[src/rtl/hazard_forward_ctrl_pkg.sv]
`default_nettype none
// ============================================================================
// Module      : hazard_forward_ctrl_pkg
// Description : Shared forwarding-select codes and pipeline tracking entry.
// Revision    : 1.0
// ============================================================================
package hazard_forward_ctrl_pkg;

    localparam int REG_AW = 5;

    localparam logic [1:0] FWD_REGFILE = 2'b00;
    localparam logic [1:0] FWD_MEM_WB  = 2'b01;
    localparam logic [1:0] FWD_EX_MEM  = 2'b10;

    typedef struct packed {
        logic              valid;
        logic [REG_AW-1:0] rd;
        logic              regwrite;
        logic              memread;
    } pipe_entry_t;

endpackage
`default_nettype wire

[src/rtl/hazard_forward_ctrl_fwd_select.sv]
`default_nettype none
// ============================================================================
// Module      : fwd_select
// Description : Operand-select comparator for one EX-stage forwarding mux.
// Revision    : 1.0
// ============================================================================
module fwd_select
    import hazard_forward_ctrl_pkg::*;
(
    input  logic              i_e_valid,
    input  logic [REG_AW-1:0] i_src,
    input  logic              i_src_used,
    input  pipe_entry_t       i_m_entry,
    input  pipe_entry_t       i_w_entry,
    output logic [1:0]        o_sel
);

    logic w_src_live;
    logic w_m_hit;
    logic w_w_hit;

    // x0 is hardwired zero, so a read of it never needs a bypass
    assign w_src_live = i_e_valid & i_src_used & (i_src != '0);
    assign w_m_hit    = w_src_live & i_m_entry.valid & i_m_entry.regwrite & (i_m_entry.rd == i_src);
    assign w_w_hit    = w_src_live & i_w_entry.valid & i_w_entry.regwrite & (i_w_entry.rd == i_src);

    // The younger producer in EX/MEM overrides the older one in MEM/WB
    assign o_sel = w_m_hit ? FWD_EX_MEM :
                   w_w_hit ? FWD_MEM_WB : FWD_REGFILE;

endmodule
`default_nettype wire

[src/rtl/hazard_forward_ctrl.sv]
`default_nettype none
// ============================================================================
// Module      : hazard_forward_ctrl
// Description : EX-stage forwarding select, load-use stall and stall counter.
// Revision    : 1.0
// ============================================================================
module hazard_forward_ctrl #(
    parameter int REG_AW = 5,
    parameter int CNT_W  = 32
) (
    input  logic              clk_i,
    input  logic              rst_i,
    input  logic              id_valid_i,
    input  logic [REG_AW-1:0] id_rs1_i,
    input  logic [REG_AW-1:0] id_rs2_i,
    input  logic              id_rs1_used_i,
    input  logic              id_rs2_used_i,
    input  logic [REG_AW-1:0] id_rd_i,
    input  logic              id_regwrite_i,
    input  logic              id_memread_i,
    input  logic              flush_i,
    input  logic              hold_i,
    output logic [1:0]        fwd_a_o,
    output logic [1:0]        fwd_b_o,
    output logic              stall_o,
    output logic [CNT_W-1:0]  stall_cnt_o
);

    import hazard_forward_ctrl_pkg::*;

    pipe_entry_t       r_e;
    logic [REG_AW-1:0] r_e_rs1;
    logic [REG_AW-1:0] r_e_rs2;
    logic              r_e_rs1_used;
    logic              r_e_rs2_used;
    pipe_entry_t       r_m;
    pipe_entry_t       r_w;
    logic [CNT_W-1:0]  r_stall_cnt;

    logic              w_rs1_hit;
    logic              w_rs2_hit;
    logic              w_stall;
    logic              w_insert_bubble;

    assign w_rs1_hit = id_rs1_used_i & (id_rs1_i == r_e.rd);
    assign w_rs2_hit = id_rs2_used_i & (id_rs2_i == r_e.rd);

    // A squashed ID instruction cannot be a consumer, so flush masks the stall
    assign w_stall = id_valid_i & ~flush_i & r_e.valid & r_e.memread &
                     (r_e.rd != '0) & (w_rs1_hit | w_rs2_hit);

    assign w_insert_bubble = w_stall | flush_i | ~id_valid_i;

    always_ff @(posedge clk_i or posedge rst_i) begin
        if (rst_i) begin
            r_e          <= '0;
            r_e_rs1      <= '0;
            r_e_rs2      <= '0;
            r_e_rs1_used <= 1'b0;
            r_e_rs2_used <= 1'b0;
            r_m          <= '0;
            r_w          <= '0;
            r_stall_cnt  <= '0;
        end else if (!hold_i) begin
            r_w <= r_m;
            r_m <= r_e;
            if (w_insert_bubble) begin
                r_e          <= '0;
                r_e_rs1      <= '0;
                r_e_rs2      <= '0;
                r_e_rs1_used <= 1'b0;
                r_e_rs2_used <= 1'b0;
            end else begin
                r_e.valid    <= 1'b1;
                r_e.rd       <= id_rd_i;
                r_e.regwrite <= id_regwrite_i;
                r_e.memread  <= id_memread_i;
                r_e_rs1      <= id_rs1_i;
                r_e_rs2      <= id_rs2_i;
                r_e_rs1_used <= id_rs1_used_i;
                r_e_rs2_used <= id_rs2_used_i;
            end
            if (w_stall && (r_stall_cnt != '1)) begin
                r_stall_cnt <= r_stall_cnt + CNT_W'(1);
            end
        end
    end

    fwd_select u_fwd_a (
        .i_e_valid  (r_e.valid),
        .i_src      (r_e_rs1),
        .i_src_used (r_e_rs1_used),
        .i_m_entry  (r_m),
        .i_w_entry  (r_w),
        .o_sel      (fwd_a_o)
    );

    fwd_select u_fwd_b (
        .i_e_valid  (r_e.valid),
        .i_src      (r_e_rs2),
        .i_src_used (r_e_rs2_used),
        .i_m_entry  (r_m),
        .i_w_entry  (r_w),
        .o_sel      (fwd_b_o)
    );

    assign stall_o     = w_stall;
    assign stall_cnt_o = r_stall_cnt;

endmodule
`default_nettype wire

[config.mk]
export PLATFORM = ihp-sg13g2
export DESIGN_NAME = hazard_forward_ctrl
export DESIGN_NICKNAME = d
export VERILOG_FILES = /design/src/rtl/hazard_forward_ctrl_pkg.sv /design/src/rtl/hazard_forward_ctrl_fwd_select.sv /design/src/rtl/hazard_forward_ctrl.sv
export SDC_FILE = /design/constraint.sdc
export NUM_CORES = 1
export LEC_CHECK = 0
export BUFFER_PORTS_ARGS = -buffer_cell sg13g2_buf_2
export CAP_MARGIN = 15
export CORE_MARGIN = 20
export CORE_UTILIZATION = 56
export CTS_CLUSTER_SIZE = 6
export DETAILED_ROUTE_END_ITERATION = 7
export PLACE_DENSITY = 0.87
export SKIP_CTS_REPAIR_TIMING = 1
export SYNTH_ARGS = -nofsm -noshare
export SYNTH_HDL_FRONTEND = slang
export SYNTH_SLANG_ARGS = --single-unit
[constraint.sdc]
create_clock -name clk_i -period 2.3 [get_ports clk_i]
set_clock_uncertainty 0.2 [all_clocks]
set_input_delay 0.115 -clock clk_i [delete_from_list [all_inputs] [get_ports clk_i]]
set_output_delay 0.115 -clock clk_i [all_outputs]
set_load 0.01 [all_outputs]
==> results of run 1 <==
[per-stage QoR]
step / setup slack (ps) / cells / utilization (%)
floorplan: 623 / 292 / -
global placement: 523 / 361 / 64.8
detailed placement: 416 / 361 / 64.8
CTS: 397 / 392 / 69.4
global route: -33.1 / 419 / 73.8
finish: 38.8 / 419 / 73.8
[flip-flops by register name (all words and copies together) (netlist names)]
| register | flops |
|---|---|
| r_e | 8 |
| r_e_rs1 | 5 |
| r_e_rs1_used | 1 |
| r_e_rs2 | 5 |
| r_e_rs2_used | 1 |
| r_m | 7 |
| r_w | 7 |
| stall_cnt_o | 32 |
[worst max path at each step]
stage	to	slack (ps)	cells past startpoint
floorplan	r_e[0]	620	1
global placement	stall_cnt_o[30]	520	6
detailed placement	stall_cnt_o[28]	420	6
CTS	stall_cnt_o[28]	400	6
global route	r_e[6]	-30	8
finish	r_e[0]	40	8
[area by class of cell]
type / instances / area, um2 / area share [%]
inverter: 5 / 27.2 / 0.365
sequential: 66 / 3230 / 43.4
clock inverter: 14 / 76.2 / 1.02
multi-input combinational: 208 / 2570 / 34.5
timing repair buffer: 109 / 1150 / 15.4
clock buffer: 17 / 392 / 5.26
[layout by cell type, fill, tap and decap left out, drive strengths merged]
cell,n
or4,1
dfrbpq,66
nand2,11
dlygate4sd3,27
nand4,13
and2,27
nor4,16
xor2,22
nor2,1
and3,4
o21ai,2
mux2,18
nor2b,2
and4,5
or2,2
or3,1
buf,99
inv,19
a22oi,1
xnor2,35
nor3,8
a21o,21
nand2b,4
nand3,14
[cells by family (layout without fill, tap and decap cells)]
logic type,after synthesis,in the layout,synth area share (%)
mux,18,18,5.48
xor+xnor,57,57,13.9
buf+inv,18,145,2.65
simple gates,109,109,18.8
flops,66,66,54.2
compound gates,24,24,4.96
[power by group through the flow]
stage	sequential (W)	combinational, W	clock [W]
5_1_grt	0.00163	0.000171	0.000931
6_report	0.00163	0.000159	0.000871
4_1_cts	0.00163	0.000127	0.000878
3_3_place_gp	0.00164	0.000121	0
3_5_place_dp	0.00164	0.000125	0
2_1_floorplan	0.00164	0.0000902	0
[per-layer routing]
layer / vias to the layer above / wire (um) / global-route usage, %
Metal1: 1316 / - / -
Metal2: 1183 / 6270 / 19.0
Metal3: 52 / 4790 / 11.5
Metal4: 0 / 280 / 0.0461
Metal5: - / 0 / 0
[worst max-delay path, cell delays in order (launching register included)]
cell and delay, ps:
dfrbpq_1 250, xor2_1 190, nor4_2 80, a22oi_1 190, nor2_1 80, nor3_1 410
buf_1 240, a21o_1 130, dlygate4sd3_1 360
==> metrics.yaml, run 1 <==
hold_slack_ps: 24.9
areaGrowthSynthToFinish_pct: 24.9
required_ps: 2310
die_y_um: 143
yosys.cell_types.count: 27
clockBufferDepth: 2
ys_top_cells_by_area: "dfrbpq_1 54%, xnor2_1 8.5%, mux2_1 5.5%"
irDropWorstVdd_mv: 2.51
stdcell_area_um2: 7450
wl_per_cell_um: 27.1
holdPathStages: 4
fillers: 392
finalSetupViolCount: 0
synth_common_cells: "66 x dfrbpq_1, 35 x xnor2_1, 27 x and2_1"
grt-ovfl-total: 0
cp-start-kind: "flop"
cts.clk_slew.worst_paths_ps: 30
maxSlewViolCount: 0
synth_top_area_cell: "dfrbpq_1"
die_width_um: 143
worst_pin_slew_ps: 515
globalplace.congestion: 0.526
powerDensity_nw_per_um2: 357
first_iter_violations: 179
h-tree-depth: 4
dr.pass1.iters: 4
min_path_type: "in2reg"
clock_sinks: 66
internal_power_w: 0.00223
diodes: 0
num-nets-final: 431
pin_count: 61
coreArea_um2: 10100
synth_fp_nets: 316
p_sw_w: 0.000425
synth_area_per_cell_um2: 20.4
start_util_pct: 59.1
grt_max_degree: 17
placed_area_um2: 6540
power.share.sequential_pct: 61.3
cts_buffers: 17
grt_pass1_vias: 2555
synth_area_um2: 5960
drv_fanout: 1
grt.total_usage_pct: 7.42
cp-startpoint: "r_e[5]"
route.detailed.drc: 0
ant_nets: 0
drive_gt1_share_pct: 20.3
total_power_w: 0.00266
holdPathEnd: "r_e_rs1[3]"
hold_violations: 0
min_period_ps: 2260
rr_worst_depth: 8
hold_start: "id_valid_i"
maxSlewHeadroom_pct: 79.5
period_share_pct: 98.3
crit_arrival_ps: 2280
outcome: "finished with violations"
drv_cap: 0
synth_most_common_cell: "dfrbpq_1"
vias: 2551
synth_seq_area_share_pct: 54.2
ys_ff_latch: 66
synth_top_area_share_pct: 54.2
critPathKind: "reg2reg"
taps: 0
p_leak_nw: 229
sw_frac_of_total_pct: 16.0
grt_first_pass_wirelength_um: 16400
cts_tree: "built"
dieArea_um2: 20500
netlist_instances: 292
reg2reg_to: "r_e[0]"
r2r_slack_ps: 40
dp_hpwl_um: 8160
setup_tns_ps: 0
antenna_found_initial: 0
io_buffers: 60
clkLatencyLatePin_ps: 330
crit_fanout: 8
num_rows: 26
wl_um: 11300
p_comb_share_pct: 6.0
r2r-start: "r_e[5]"
violations: "fanout limit"
viasPerCell: 6.09
yosys_warnings: 1
worstSetupEndpointType: "flop"
root_buffer: "buf_4"
synth_ff_type: "dfrbpq_1"
power_frac_clock_pct: 32.7
fmax_mhz: 442
Power figures use the tool's default switching activity.
==> run 2: changes to the inputs <==
- CAP_MARGIN: 15 -> unset
- CORE_ASPECT_RATIO: unset -> 1.2
==> metrics.yaml, run 2 (same netlist as run 1, synthesis figures left out) <==
clockBufferDepth: 2
wl_um: 10900
grt.total_usage_pct: 7.39
hold_violations: 0
reg2reg_to: "r_e[6]"
drive_gt1_share_pct: 20.2
start_util_pct: 58.1
first_iter_violations: 151
powerDensity_nw_per_um2: 357
setup_tns_ps: 0
dp_slack_ps: 408
die_y_um: 153
dieArea_um2: 20500
grt_first_pass_wirelength_um: 16400
drt-metal2-wl_um: 6290
io_buffers: 60
cts_buffers: 17
holdPathStages: 6
fmax_mhz: 487
rr_worst_depth: 7
wl_per_cell_um: 26.1
num_rows: 29
crit_arrival_ps: 2070
outcome: "finished with violations"
route.metal3.wl_um: 4330
maxSlewHeadroom_pct: 78.9
rsz0062_at_grt: "no"
p_sw_w: 0.000428
h-tree-depth: 4
drv_fanout: 1
taps: 0
fillers: 420
setup_slack_ps: 245
power.share.sequential_pct: 61.1
r2r_slack_ps: 240
cts_tree: "built"
clkLatencyLatePin_ps: 330
worstSetupEndpointType: "flop"
drv_cap: 0
crit_chain: "xor2_1, nor4_2, a22oi_1, nor2_1, nor3_1, a21o_1, dlygate4sd3_1"
place_inst: 362
grt_pass1_vias: 2468
globalplace.congestion: 0.534
cts.clk_slew.worst_paths_ps: 30
violations: "fanout limit"
placed_area_um2: 6550
num-nets-final: 432
hold_start: "id_valid_i"
r2r-start: "r_e[3]"
internal_power_w: 0.00223
min_period_ps: 2060
antenna_found_initial: 0
clock_sinks: 66
finalNonFillerCells: 420
p_comb_share_pct: 6.0
largest_reg_flops: 32
grt-ovfl-total: 0
diodes: 0
areaGrowthSynthToFinish_pct: 25.0
sw_frac_of_total_pct: 16.1
vias: 2534
worst-path-buf-inv: 1
wl_metal4_um: 332
final_common_cell: "dfrbpq_1"
layout_common_cells: "66 x dfrbpq_1, 62 x buf_2, 35 x xnor2_1"
cp_top_family: "simple AND/OR/NAND/NOR gates"
holdPathEnd: "stall_cnt_o[16]"
cp-start-kind: "flop"
crit_fanout: 8
finalSetupViolCount: 0
max_stage_delay_ps: 420
stdcell_area_um2: 7460
maxSlewViolCount: 0
dp_hpwl_um: 8380
die_width_um: 134
required_ps: 2310
ant_nets: 0
p_leak_nw: 234
dr.pass1.iters: 4
critPathKind: "reg2reg"
post-route-util_pct: 72.7
root_buffer: "buf_4"
power_frac_clock_pct: 32.8
pin_count: 61
viasPerCell: 6.03
irDropWorstVdd_mv: 2.59
grt_max_degree: 17
min_path_type: "in2reg"
period_share_pct: 89.4
coreArea_um2: 10300
worst_pin_slew_ps: 530
cp_slowest_cell: "nor3_1"
route.detailed.drc: 0
==> run 2: changes by cell type in the layout (fill, tap and decap cells not counted), sizes merged <==
cell and delta:
buf +1
==> run 2: layer usage <==
| layer | GRT usage (%) | up-vias | share of wire, % |
|---|---|---|---|
| Metal5 | 0 | - | 0 |
| Metal3 | 10.6 | 59 | 40 |
| Metal1 | - | 1317 | - |
| Metal2 | 19.7 | 1158 | 57 |
| Metal4 | 0.341 | 0 | 3.0 |
==> run 2: tightest hold or removal path: cells and delay by family <==
family	cells	cell delay, ps
xor+xnor	1	50
simple gates	4	320
buf+inv	1	60
==> run 2: layout make-up <==
class / instances / area, um2 / share of cell area (%)
Sequential cell: 66 / 3230 / 43.4
Multi-Input combinational cell: 208 / 2570 / 34.5
Timing Repair Buffer: 110 / 1160 / 15.5
Clock buffer: 17 / 392 / 5.26
Clock inverter: 14 / 76.2 / 1.02
Inverter: 5 / 27.2 / 0.365
==> run 2: worst max-delay path by stage <==
stage / startpoint / slack, ps / cells past startpoint / endpoint
finish: r_e[3] / 240 / 7 / r_e[6]
global route: r_e[4] / 70 / 7 / r_e[6]
CTS: stall_cnt_o[0] / 400 / 6 / stall_cnt_o[25]
detailed placement: stall_cnt_o[0] / 410 / 6 / stall_cnt_o[22]
global placement: stall_cnt_o[0] / 460 / 6 / stall_cnt_o[25]
floorplan: rst_i / 620 / 1 / r_e[0]
==> run 2: stage by stage <==
stage          power, W  hold slack (ps)
2_1_floorplan   0.00173             39.2
3_3_place_gp    0.00177             79.3
3_5_place_dp    0.00177             81.2
4_1_cts         0.00265             -237
5_1_grt         0.00274             49.3
6_report        0.00266             45.2
==> run 2: power by group through the flow <==
stage / clock, W / combinational, W / sequential, W
after floorplan: 0 / 0.0000902 / 0.00164
after global placement: 0 / 0.000127 / 0.00164
after detailed placement: 0 / 0.000131 / 0.00164
after CTS: 0.000890 / 0.000132 / 0.00163
after global routing: 0.000938 / 0.000173 / 0.00163
final: 0.000874 / 0.000161 / 0.00163
==> run 3: changes to the inputs <==
- GPL_TIMING_DRIVEN: unset -> 0
==> metrics.yaml, run 3 (same netlist as run 1, synthesis figures left out) <==
grt.total_usage_pct: 7.62
max_stage_delay_ps: 370
power.share.sequential_pct: 61.1
placed_area_um2: 6660
fillers: 432
grt_first_pass_wirelength_um: 16900
antenna_found_initial: 0
worst-path-buf-inv: 3
critPathKind: "reg2reg"
p_leak_nw: 226
viasPerCell: 5.94
hold_violations: 0
hold_slack_ps: 21.5
crit_arrival_ps: 2040
min_period_ps: 2030
root_buffer: "buf_4"
num-nets-final: 442
num_rows: 29
crit_fanout: 8
grt_max_degree: 17
diodes: 0
period_share_pct: 88.1
p_comb_share_pct: 6.0
clkLatencyLatePin_ps: 340
dr.pass1.iters: 4
dp_slack_ps: 491
cp_top_family: "buffers and inverters"
crit_chain: "xor2_1, nor4_1, a22oi_1, nor2_1, nor3_1, buf_1, buf_1, a21o_1, dlygate4sd3_1"
cp_slowest_cell: "dlygate4sd3_1"
irDropWorstVdd_mv: 4.56
drv_cap: 0
rsz0062_at_grt: "no"
h-tree-depth: 4
cp_common_cell: "buf_1"
pin_count: 61
die_y_um: 153
dp_hpwl_um: 8480
maxSlewViolCount: 0
multi_input_area_um2: 2570
setup_tns_ps: 0
grt_pass1_vias: 2506
sw_frac_of_total_pct: 16.2
p_sw_w: 0.000431
areaGrowthSynthToFinish_pct: 26.6
outcome: "finished with violations"
violations: "fanout limit"
dieArea_um2: 20500
required_ps: 2320
worst_pin_slew_ps: 273
stdcell_area_um2: 7550
cts_tree: "built"
internal_power_w: 0.00223
ant_nets: 0
layout_common_cells: "66 x dfrbpq_1, 59 x buf_2, 35 x xnor2_1"
cts_buffers: 17
drive_gt1_share_pct: 20.2
start_util_pct: 58.1
maxSlewHeadroom_pct: 89.1
grt-ovfl-total: 0
globalplace.congestion: 0.533
route.detailed.drc: 0
io_buffers: 59
final_common_cell: "dfrbpq_1"
wl_um: 11400
fmax_mhz: 494
cp-start-kind: "flop"
power_frac_clock_pct: 32.9
clock_sinks: 66
finalSetupViolCount: 0
first_iter_violations: 128
die_width_um: 134
ff_latch_area_um2: 3230
coreArea_um2: 10300
taps: 0
cts.clk_slew.worst_paths_ps: 30
setup_slack_ps: 274
powerDensity_nw_per_um2: 353
vias: 2555
drv_fanout: 1
largest_reg_flops: 32
worstSetupEndpointType: "flop"
clockBufferDepth: 2
min_path_type: "in2async"
wl_per_cell_um: 26.4
-- run 3: final timing paths --
| path | startpoint | end | slack (ps) | cells after the start |
|---|---|---|---|---|
| max in group asynchronous | rst_i | r_w[1] | 1280 | 6 |
| setup / recovery | r_e[6] | r_e[2] | 270 | 9 |
| min in group clk_i | flush_i | stall_cnt_o[19] | 40 | 6 |
| hold / removal | rst_i | stall_cnt_o[19] | 20 | 4 |
| hold reg to reg | stall_cnt_o[3] | stall_cnt_o[3] | 90 | 1 |
| setup reg to reg | r_e[6] | r_e[2] | 270 | 9 |
-- run 3: metrics by stage --
| step | instances | power (W) | util (%) |
|---|---|---|---|
| finish | 430 | 0.00267 | 73.6 |
| global route | 430 | 0.00274 | 73.6 |
| CTS | 404 | 0.00264 | 69.5 |
| detailed placement | 373 | 0.00177 | 64.9 |
| global placement | 351 | 0.00177 | 63.3 |
| floorplan | 292 | 0.00173 | - |
-- run 3: power groups by stage --
stage	logic [W]	clock network, W	registers (W)
after floorplan	0.0000902	0	0.00164
after global placement	0.000121	0	0.00165
after detailed placement	0.000131	0	0.00164
after CTS	0.000131	0.000885	0.00163
after global routing	0.000172	0.000935	0.00163
final	0.000160	0.000878	0.00163
-- run 3: metal layers --
| layer | vias up | GRT usage (%) | wire length [um] |
|---|---|---|---|
| Metal2 | 1167 | 21.2 | 6740 |
| Metal1 | 1335 | - | - |
| Metal4 | 0 | 0 | 202 |
| Metal3 | 53 | 10.6 | 4430 |
| Metal5 | - | 0 | 0 |
-- run 3: area by class of cell --
| type | instances | area share (%) |
|---|---|---|
| flip-flops and latches | 66 | 42.8 |
| multi-input cells | 208 | 34.1 |
| repair buffers | 107 | 14.8 |
| clock buffers | 17 | 5.19 |
| plain buffers | 13 | 1.73 |
| clock inverters | 14 | 1.01 |
| inverters | 5 | 0.360 |
-- run 3: tightest hold or removal path, cell delays in order --
cell and delay [ps]:
buf_2 60, inv_1 30, buf_1 110, buf_1 130
